`config.mk`:
```
export PLATFORM = ihp-sg13g2
export DESIGN_NAME = encoder_pass_scheduler
export DESIGN_NICKNAME = d
export VERILOG_FILES = /design/src/rtl/encoder_pass_scheduler.sv
export SDC_FILE = /design/constraint.sdc
export NUM_CORES = 1
export LEC_CHECK = 0
export BUFFER_PORTS_ARGS = -buffer_cell sg13g2_buf_2
export CORE_ASPECT_RATIO = 0.5
export CORE_MARGIN = 18
export CORE_UTILIZATION = 45
export DETAILED_ROUTE_END_ITERATION = 8
export HOLD_SLACK_MARGIN = 0.12
export REMOVE_ABC_BUFFERS = 1
export SKIP_CTS_REPAIR_TIMING = 1
export SLEW_MARGIN = 20
export SYNTH_ARGS = -nofsm -noshare
export SYNTH_HDL_FRONTEND = slang
export SYNTH_SLANG_ARGS = --single-unit
```
`constraint.sdc`:
```
create_clock -name clk -period 1.5 [get_ports clk]
set_input_delay 0.075 -clock clk [delete_from_list [all_inputs] [get_ports clk]]
set_output_delay 0.075 -clock clk [all_outputs]
set_load 0.05 [all_outputs]
```
`src/rtl/encoder_pass_scheduler.sv`:
```
// Sequences multi-pass encoder jobs: clears the encoder, runs it, checks the
// written line count and ping-pongs the line-memory banks between passes.
module encoder_pass_scheduler #(
  parameter int LINES      = 64,
  parameter int CLR_CYCLES = 2,
  parameter int TIMEOUT    = 4096
) (
  input  logic       clk,
  input  logic       rst,
  input  logic       start,
  input  logic [4:0] num_passes,
  output logic       busy,
  output logic       done,
  output logic [1:0] err,
  output logic [4:0] pass_cnt,
  output logic       enc_rst,
  output logic       enc_rotate_en,
  input  logic       enc_done,
  input  logic       enc_wr_en,
  output logic       rd_bank,
  output logic       wr_bank,
  output logic       result_bank
);

  localparam int CW = (CLR_CYCLES > 1) ? $clog2(CLR_CYCLES + 1) : 1;
  localparam int WW = $clog2(TIMEOUT + 1);
  localparam logic [CW-1:0] CLR_LAST  = CW'(CLR_CYCLES - 1);
  localparam logic [WW-1:0] WDOG_LAST = WW'(TIMEOUT - 1);
  localparam logic [6:0]    LINE_TGT  = 7'(LINES);

  typedef enum logic [2:0] {IDLE, CLR, RUN, CHECK, FIN, ERR} state_t;

  state_t          state_reg, state_next;
  logic [4:0]      passes_reg, pass_cnt_reg;
  logic [1:0]      err_reg;
  logic [6:0]      line_cnt_reg;
  logic [WW-1:0]   wdog_reg;
  logic [CW-1:0]   clr_cnt_reg;
  logic            done_prev_reg, wr_prev_reg;
  logic            enc_rst_reg, rd_bank_reg, result_bank_reg;
  logic            done_rise, wr_rise, count_ok;
  logic [4:0]      pass_cnt_inc;

  assign done_rise    = enc_done & ~done_prev_reg;
  assign wr_rise      = enc_wr_en & ~wr_prev_reg;
  assign count_ok     = (line_cnt_reg == LINE_TGT);
  assign pass_cnt_inc = pass_cnt_reg + 5'd1;

  always_comb begin
    state_next = state_reg;
    case (state_reg)
      IDLE:  if (start) state_next = (num_passes != 5'd0) ? CLR : FIN;
      CLR:   if (clr_cnt_reg == CLR_LAST) state_next = RUN;
      // A completion edge beats a watchdog expiry in the same cycle.
      RUN: begin
        if (done_rise)                  state_next = CHECK;
        else if (wdog_reg == WDOG_LAST) state_next = ERR;
      end
      CHECK: begin
        if (!count_ok)                       state_next = ERR;
        else if (pass_cnt_inc == passes_reg) state_next = FIN;
        else                                 state_next = CLR;
      end
      FIN:     state_next = IDLE;
      ERR:     state_next = IDLE;
      default: state_next = IDLE;
    endcase
  end

  always_ff @(posedge clk) begin
    if (rst) begin
      state_reg       <= IDLE;
      passes_reg      <= 5'd0;
      pass_cnt_reg    <= 5'd0;
      err_reg         <= 2'd0;
      line_cnt_reg    <= 7'd0;
      wdog_reg        <= '0;
      clr_cnt_reg     <= '0;
      done_prev_reg   <= 1'b0;
      wr_prev_reg     <= 1'b0;
      enc_rst_reg     <= 1'b1;
      rd_bank_reg     <= 1'b0;
      result_bank_reg <= 1'b0;
    end else begin
      state_reg   <= state_next;
      enc_rst_reg <= (state_next == CLR);
      clr_cnt_reg <= '0;
      case (state_reg)
        IDLE: begin
          if (start) begin
            passes_reg   <= num_passes;
            pass_cnt_reg <= 5'd0;
            err_reg      <= 2'd0;
            line_cnt_reg <= 7'd0;
          end
        end
        CLR: begin
          clr_cnt_reg   <= clr_cnt_reg + 1'b1;
          line_cnt_reg  <= 7'd0;
          wdog_reg      <= '0;
          done_prev_reg <= 1'b0;
          wr_prev_reg   <= 1'b0;
        end
        RUN: begin
          done_prev_reg <= enc_done;
          wr_prev_reg   <= enc_wr_en;
          wdog_reg      <= wdog_reg + 1'b1;
          if (wr_rise && line_cnt_reg != 7'd127) line_cnt_reg <= line_cnt_reg + 7'd1;
          if (state_next == ERR) err_reg <= 2'd2;
        end
        CHECK: begin
          if (!count_ok) begin
            err_reg <= 2'd1;
          end else begin
            pass_cnt_reg <= pass_cnt_inc;
            if (pass_cnt_inc == passes_reg) result_bank_reg <= ~rd_bank_reg;
            else                            rd_bank_reg     <= ~rd_bank_reg;
          end
        end
        default: ;
      endcase
    end
  end

  assign busy          = (state_reg != IDLE);
  assign done          = (state_reg == FIN) || (state_reg == ERR);
  assign err           = err_reg;
  assign pass_cnt      = pass_cnt_reg;
  assign enc_rst       = enc_rst_reg;
  assign enc_rotate_en = (state_reg == RUN);
  assign rd_bank       = rd_bank_reg;
  assign wr_bank       = ~rd_bank_reg;
  assign result_bank   = result_bank_reg;

endmodule
```
==> out/metrics.csv, run 1 <==
metric,value,unit
powerDensity,465.8,nW/um^2
ys_ff_latch,42,
wire_per_inst,20.72,um
tapCellCount,0,
clkSlewWorstSetupHoldPaths,30,ps
yosysUniqueCellTypes,37,
fin_ws,159.5,ps
drt_iter0_markers,176,
clock-sinks,42,
fin_crit,1340,ps
relSlewSlack,86.86,%
synthCells,291,
initial_utilization,46.69,%
port-buffer-count,23,
htree_levels,3,
clock_latency,170,ps
dpl_worst_slack,198.0,ps
cp_cell_sequence,nand2b_1 > nand2b_2 > inv_2 > buf_2 > buf_2 > buf_2,
fill_cells,559,
cp_max_fo,8,
start_kind,flop,
syn-mean-instance-area,15.30,sq um
drv_fanout,0,
grt_max_degree,9,
skew,2.990,ps
die_height,106.3,um
antenna_cells,0,
grt_pass1_wl,13650,um
synth.top_cell.area_share,46.21,%
report.final.setup_viol,0,
p_leak,0.2807,uW
area.growth.synth_to_final,19.68,%
drt-total-wl,7957,um
peakVddDrop,5796,uV
io_pins,24,
status,"complete, no violations",
hold_violations,0,
crit_slowest_cell,dfrbpq_1,
cpMostUsedCell,buf_2,
end_kind,output pin,
cap_violations,0,
path_buf_inv,4,
fmax,746.0,MHz
required,1420,ps
synth.cell_area,4453,sq um
instances_no_fill,384,
antenna_found_initial,0,
dp.final_hpwl,6196,um
clockBufferDepth,2,
coreArea,9536,sq um
core.rowCount,18,
rsz0062_at_grt,no,
die_width,176.7,um
grt_use_total,6.319,%
ys.warnings.count,1,
fin_hold_ws,136.2,ps
cpPeakStageDelay,220,ps
worst_pin_slew,329.4,ps
cts_buffers,9,
fin_tns_setup,0,ps
vias,2255,
worstSetupPathType,reg -> out,
clockRootBuffer,buf_8,
worstPathArrival,1270,ps
finalMaxSlewViolations,0,
hp-class,in -> reg,
largest_register_ffs,13,
place_area,4968,sq um
synth_top_area_cell,dfrbpq_1,
grt.overflow.total,0,
ant_nets,0,
synthTopCellsByArea,"dfrbpq_1 46%, a21oi_1 6.5%, o21ai_1 5.1%, nand2_1 4.1%, nor2_1 3.9%",
path_delay_family,buffers and inverters,
drive_above_1_share,11.46,%
drc_errors,0,
design_area,5329,sq um
viasPerCell,5.872,
first_global_vias,2311,
firstDrtPassIters,4,
dp_cells,362,
ys.flop_type,dfrbpq_1,
nets,390,
die_area,18790,sq um
fin_crit_sh,89.37,%
synth.yosys.seq_area_share,46.21,%
gp_congestion,0.4355,
cts_tree,built,
==> Yosys cell counts (5+ instances only) <==
master	n
a21oi_1	32
a221oi_1	7
and2_1	6
buf_1	5
dfrbpq_1	42
inv_1	17
mux2_1	5
nand2_1	25
nand2b_1	12
nand3_1	11
nand3b_1	5
nand4_1	11
nor2_1	24
nor3_1	11
nor4_1	6
o21ai_1	25
xnor2_1	5
==> where the power goes <==
part	internal (uW)	total (uW)	switching [uW]
sequential	1540	1550	10.9
combinational	63.4	171	108
clock	453	761	308
==> stage by stage <==
stage | util [%] | total power, uW
6_report | 55.88 | 2482
3_5_place_dp | 52.09 | 1722
3_3_place_gp | 52.09 | 1718
5_1_grt | 55.88 | 2570
4_1_cts | 54.66 | 2483
2_1_floorplan | - | 1661
==> per-layer routing <==
metal   track usage (%)  wire length (um)  vias up
Metal5                0                 0        -
Metal2            16.37              4293      995
Metal4          0.05075               246        0
Metal3            9.788              3417       55
Metal1                -                 -     1205
==> path summary, 6_finish.rpt <==
kind / from / endpoint / slack [ps] / depth (start not counted)
hold reg to reg: clr_cnt_reg[0] / clr_cnt_reg[0] / 310 / 1
hold / removal: enc_wr_en / wr_prev_reg / 140 / 3
setup reg to reg: line_cnt_reg[3] / pass_cnt[2] / 200 / 5
setup / recovery: state_reg[0] / enc_rotate_en / 160 / 6
==> layout by cell type, fill, tap and decap left out <==
master / instances
and3_1: 4
buf_8: 9
a21oi_1: 32
a21o_1: 4
o21ai_1: 25
a22oi_1: 4
tiehi: 42
or2_2: 2
and4_1: 3
mux2_1: 5
nor4_2: 1
nor4_1: 6
dlygate4sd3_1: 7
nand2_1: 25
inv_1: 23
nor2b_1: 4
nand3b_1: 5
nand4_1: 11
or2_1: 1
a221oi_1: 7
or3_2: 1
nor3_1: 11
buf_2: 26
nand2b_2: 1
nor2_1: 24
or3_1: 2
nor2_2: 2
inv_2: 1
or4_1: 2
buf_1: 17
nand2b_1: 12
nand3_1: 11
or4_2: 1
and2_1: 6
dfrbpq_1: 42
xnor2_1: 5
==> cell type report <==
class	instances	area [sq um]	share of cell area (%)
Clock buffer	9	212.3	3.984
Clock inverter	6	32.66	0.6129
Inverter	18	99.79	1.873
Multi-Input combinational cell	217	2148	40.31
Sequential cell	42	2058	38.61
Tie cell	42	304.8	5.720
Timing Repair Buffer	50	473.6	8.887
==> worst register-to-register path: cells and delay by family (launching register included) <==
| kind | cells | stage delay [ps] |
|---|---|---|
| simple gates | 4 | 900 |
| flops | 1 | 200 |
| compound gates | 1 | 80 |
==> cells by family after synthesis <==
| family | synth area share, % |
|---|---|
| compound gates | 16.01 |
| xor+xnor | 1.630 |
| buf+inv | 5.379 |
| flops | 46.21 |
| mux | 2.038 |
| other cells | 0.1630 |
| simple gates | 28.57 |
No activity file was read; power rests on OpenSTA's default activity.
==> inputs of run 2 (changes only) <==
MAX_ROUTING_LAYER = Metal4   (was unset)
SLEW_MARGIN = unset   (was 20)
==> run 2 against run 1 <==
  * First-iteration DRC count unchanged
  * Cell area unchanged
  * Maximum frequency decreased by 0.68%
  * Non-clock buffer count unchanged
  * Sequential share of layout area unchanged
  * Routed wire length increased by 0.75%
  * Critical path depth unchanged
  * Total power about the same
  * Clock power about the same
  * Die area unchanged
  * Worst hold slack got worse by 5.7 ps
  * Setup slack got worse by 9.1 ps
==> out/metrics.csv, run 2 (same netlist as run 1, synthesis figures left out) <==
metric,value,unit
status,"complete, no violations",
powerDensity,465.8,nW/um^2
cpPeakStageDelay,220,ps
cp_max_fo,8,
drv_fanout,0,
fin_tns_setup,0,ps
regToRegStartpoint,state_reg[0],
area.growth.synth_to_final,19.68,%
fmax,740.9,MHz
finalMaxSlewViolations,0,
largest_register_ffs,13,
clockRootBuffer,buf_8,
grt_pass1_wl,13690,um
worst-r2r-cell-count,6,
initial_utilization,46.69,%
htree_levels,3,
min_path_cells,3,
path_delay_family,buffers and inverters,
dp.final_hpwl,6196,um
layout_common_cells,"42 x dfrbpq_1, 42 x tiehi, 32 x a21oi_1",
r2r_slack,180,ps
peakVddDrop,5806,uV
drt_iter0_markers,176,
port-buffer-count,23,
fin_ws,150.4,ps
design_area,5329,sq um
ant_nets,0,
grt_max_degree,9,
cpMostUsedCell,buf_2,
end_kind,output pin,
p_leak,0.2807,uW
drive_above_1_share,11.46,%
nets,390,
io_pins,24,
relSlewSlack,86.86,%
dpl_worst_slack,198.0,ps
required,1420,ps
viasPerCell,5.862,
crit_slowest_cell,dfrbpq_1,
wire_per_inst,20.88,um
utilization,55.88,%
cts_buffers,9,
fin_crit,1350,ps
die_width,176.7,um
min_from,enc_wr_en,
grt_use_total,8.850,%
path_buf_inv,4,
vias,2251,
place_area,4968,sq um
antenna_cells,0,
tapCellCount,0,
clock-sinks,42,
cap_violations,0,
hp-class,in -> reg,
rsz0062_at_grt,no,
skew,2.808,ps
worstSetupPathType,reg -> out,
fill_cells,559,
worstPathArrival,1270,ps
r2r_end,enc_rst,
regArea,2058,sq um
antenna_found_initial,0,
cts_tree,built,
worst_pin_slew,329.5,ps
drc_errors,0,
drt-total-wl,8017,um
grt.overflow.total,0,
clkSlewWorstSetupHoldPaths,30,ps
clockBufferDepth,2,
report.final.setup_viol,0,
cp_cell_sequence,nand2b_1 > nand2b_2 > inv_2 > buf_2 > buf_2 > buf_2,
die_area,18790,sq um
multiInputGateArea,2148,sq um
coreArea,9536,sq um
core.rowCount,18,
firstDrtPassIters,4,
clock_latency,170,ps
start_kind,flop,
fin_crit_sh,89.98,%
die_height,106.3,um
hold_violations,0,
fin_hold_ws,130.5,ps
gp_congestion,0.5333,
holdPathEnd,wr_prev_reg,
first_global_vias,2326,
## run 2: cell counts in the layout (fill, tap and decap cells not counted)
Identical to the previous run, type by type.
## run 2: cell type report
| cell class | count | area share [%] |
|---|---|---|
| multi-input cells | 217 | 40.31 |
| flip-flops and latches | 42 | 38.61 |
| repair buffers | 50 | 8.887 |
| tie cells | 42 | 5.720 |
| clock buffers | 9 | 3.984 |
| inverters | 18 | 1.873 |
| clock inverters | 6 | 0.6129 |
## run 2: power by group
group / internal (uW) / switching, uW
clock network: 453 / 308
registers: 1540 / 11.1
logic: 63.4 / 108
total: 2060 / 427
## run 2: worst max-delay path by stage
stage,startpoint,endpoint,cells past startpoint
CTS,state_reg[0],enc_rotate_en,6
detailed placement,state_reg[0],wdog_reg[10],7
finish,state_reg[0],enc_rotate_en,6
floorplan,state_reg[1],line_cnt_reg[1],6
global placement,line_cnt_reg[3],rd_bank,5
global route,state_reg[0],enc_rotate_en,6
## run 2: per-stage QoR
| step | total power (uW) | cells |
|---|---|---|
| after floorplan | 1661 | 319 |
| after detailed placement | 1722 | 362 |
| after global placement | 1718 | 362 |
| after global routing | 2570 | 384 |
| after CTS | 2483 | 377 |
| final | 2482 | 384 |
## run 2: worst min-delay path, stage by stage
cell	delay (ps)
buf_2	60
a22oi_1	90
nor2_1	40
## run 2: layer usage
| metal | up-vias | GRT usage, % | wire [um] |
|---|---|---|---|
| Metal5 | - | - | 0 |
| Metal4 | 0 | 0.05075 | 250 |
| Metal3 | 50 | 9.788 | 3441 |
| Metal2 | 996 | 16.37 | 4325 |
| Metal1 | 1205 | - | - |
==> inputs of run 3 (changes only) <==
SETUP_SLACK_MARGIN = 0.5   (was unset)
==> run 3 against run 2 <==
  * Utilization rose by 8.8 points
  * Routed wire length grew 18%
  * Sequential share of layout area shrank 4.8 points
  * Worst hold slack improved by 3.6 ps
  * Cell area is 16% higher
  * Cell count increased by 14%
  * Die area stayed put
  * Critical path depth down 1
  * Clock skew about the same
  * Combinational power grew 50%
  * Largest cell class unchanged
==> out/metrics.csv, run 3 (same netlist as run 1, synthesis figures left out) <==
metric,value,unit
final_common_cell,buf_1,
start_kind,flop,
clkSlewWorstSetupHoldPaths,30,ps
grt_max_degree,9,
ant_nets,0,
clockBufferDepth,2,
die_area,18790,sq um
metal4_length,262,um
fin_hold_ws,134.2,ps
first_global_vias,2326,
core.rowCount,18,
dp_cells,362,
worstPathArrival,1310,ps
regArea,2087,sq um
cap_violations,0,
port-buffer-count,23,
dp.final_hpwl,6196,um
multiInputGateArea,2297,sq um
coreArea,9536,sq um
fin_crit_sh,83.12,%
finalMaxSlewViolations,0,
grt_use_total,8.850,%
drt-metal2-wl,5350,um
clockRootBuffer,buf_8,
hp-class,in -> reg,
skew,2.740,ps
grt.overflow.total,0,
peakVddDrop,3386,uV
hold_violations,0,
antenna_cells,0,
fin_tns_setup,0,ps
largest_register_ffs,13,
drt_iter0_markers,219,
cts_buffers,9,
cts_tree,built,
die_width,176.7,um
vias,2515,
worstSetupPathType,reg -> reg,
drc_errors,0,
cp_max_fo,4,
area.growth.synth_to_final,38.43,%
instances_no_fill,439,
nets,445,
htree_levels,3,
end_kind,flop,
drv_fanout,0,
drive_above_1_share,25.74,%
tapCellCount,0,
antenna_found_initial,0,
required,1560,ps
wire_per_inst,21.51,um
firstDrtPassIters,4,
status,"complete, no violations",
relSlewSlack,91.17,%
drt-total-wl,9441,um
io_pins,24,
grt_pass1_wl,13690,um
fill_cells,500,
die_height,106.3,um
rsz0062_at_grt,yes,
viasPerCell,5.729,
p_leak,0.2457,uW
gp_congestion,0.5333,
worst_pin_slew,221.5,ps
layout_common_cells,"50 x buf_1, 42 x tiehi, 35 x buf_2",
powerDensity,417.9,nW/um^2
clock-sinks,42,
wl_metal3,3828,um
report.final.setup_viol,0,
initial_utilization,46.69,%
fin_crit,1247,ps
fmax,802.1,MHz
clock_latency,170,ps
==> run 3: cell count changes in the layout (fill, tap and decap cells not counted), moves of 4 or more <==
cell and change:
a21oi_1 -7, a21oi_2 +7, buf_1 +33, buf_2 +9
buf_8 +9, dfrbpq_1 -16, dfrbpq_2 +16, nand2_1 -4
nand2_2 +4, nor2_1 -8, nor2_2 +8, nor3_1 -4
nor3_2 +4
==> run 3: worst paths after layout <==
path | startpoint | slack [ps] | cells after the start | endpoint
setup / recovery | wdog_reg[6] | 250 | 5 | enc_rst
hold / removal | enc_wr_en | 130 | 3 | wr_prev_reg
setup reg to reg | wdog_reg[6] | 250 | 5 | enc_rst
hold reg to reg | clr_cnt_reg[0] | 310 | 1 | clr_cnt_reg[0]
==> run 3: where the power goes <==
group          internal (uW)  switching (uW)  total, uW
logic                    125             131        256
clock network            453             312        765
registers               1540            12.3       1550
total                   2120             456       2580
==> run 3: critical path, stage by stage, from the launching register on <==
cell and delay, ps:
dfrbpq_2 200, nand3_1 170, nor4_2 200, nand3_1 190
a221oi_1 240, or3_1 140
==> run 3: per-layer routing <==
metal   part of all wire (%)  global-route usage, %
Metal2                    57                  16.37
Metal3                    41                  9.788
Metal4                   2.8                0.05075
Metal5                     0                      -
==> run 3: per-stage QoR <==
stage	utilization (%)	power (uW)	area, sq um	setup WS [ps]
6_report	64.63	2576	6164	253.2
5_1_grt	64.63	2661	6164	180.4
4_1_cts	54.66	2483	5213	106.4
3_5_place_dp	52.09	1722	4968	198.0
3_3_place_gp	52.09	1718	4968	230.1
2_1_floorplan	-	1661	4610	66.51
==> run 3: cell type report <==
class                      instances  share of cell area, %
timing repair buffer             105                  18.28
multi-input combinational        217                  37.27
sequential                        42                  33.85
tie                               42                  4.946
inverter                          18                  1.678
clock buffer                       9                  3.444
clock inverter                     6                 0.5299
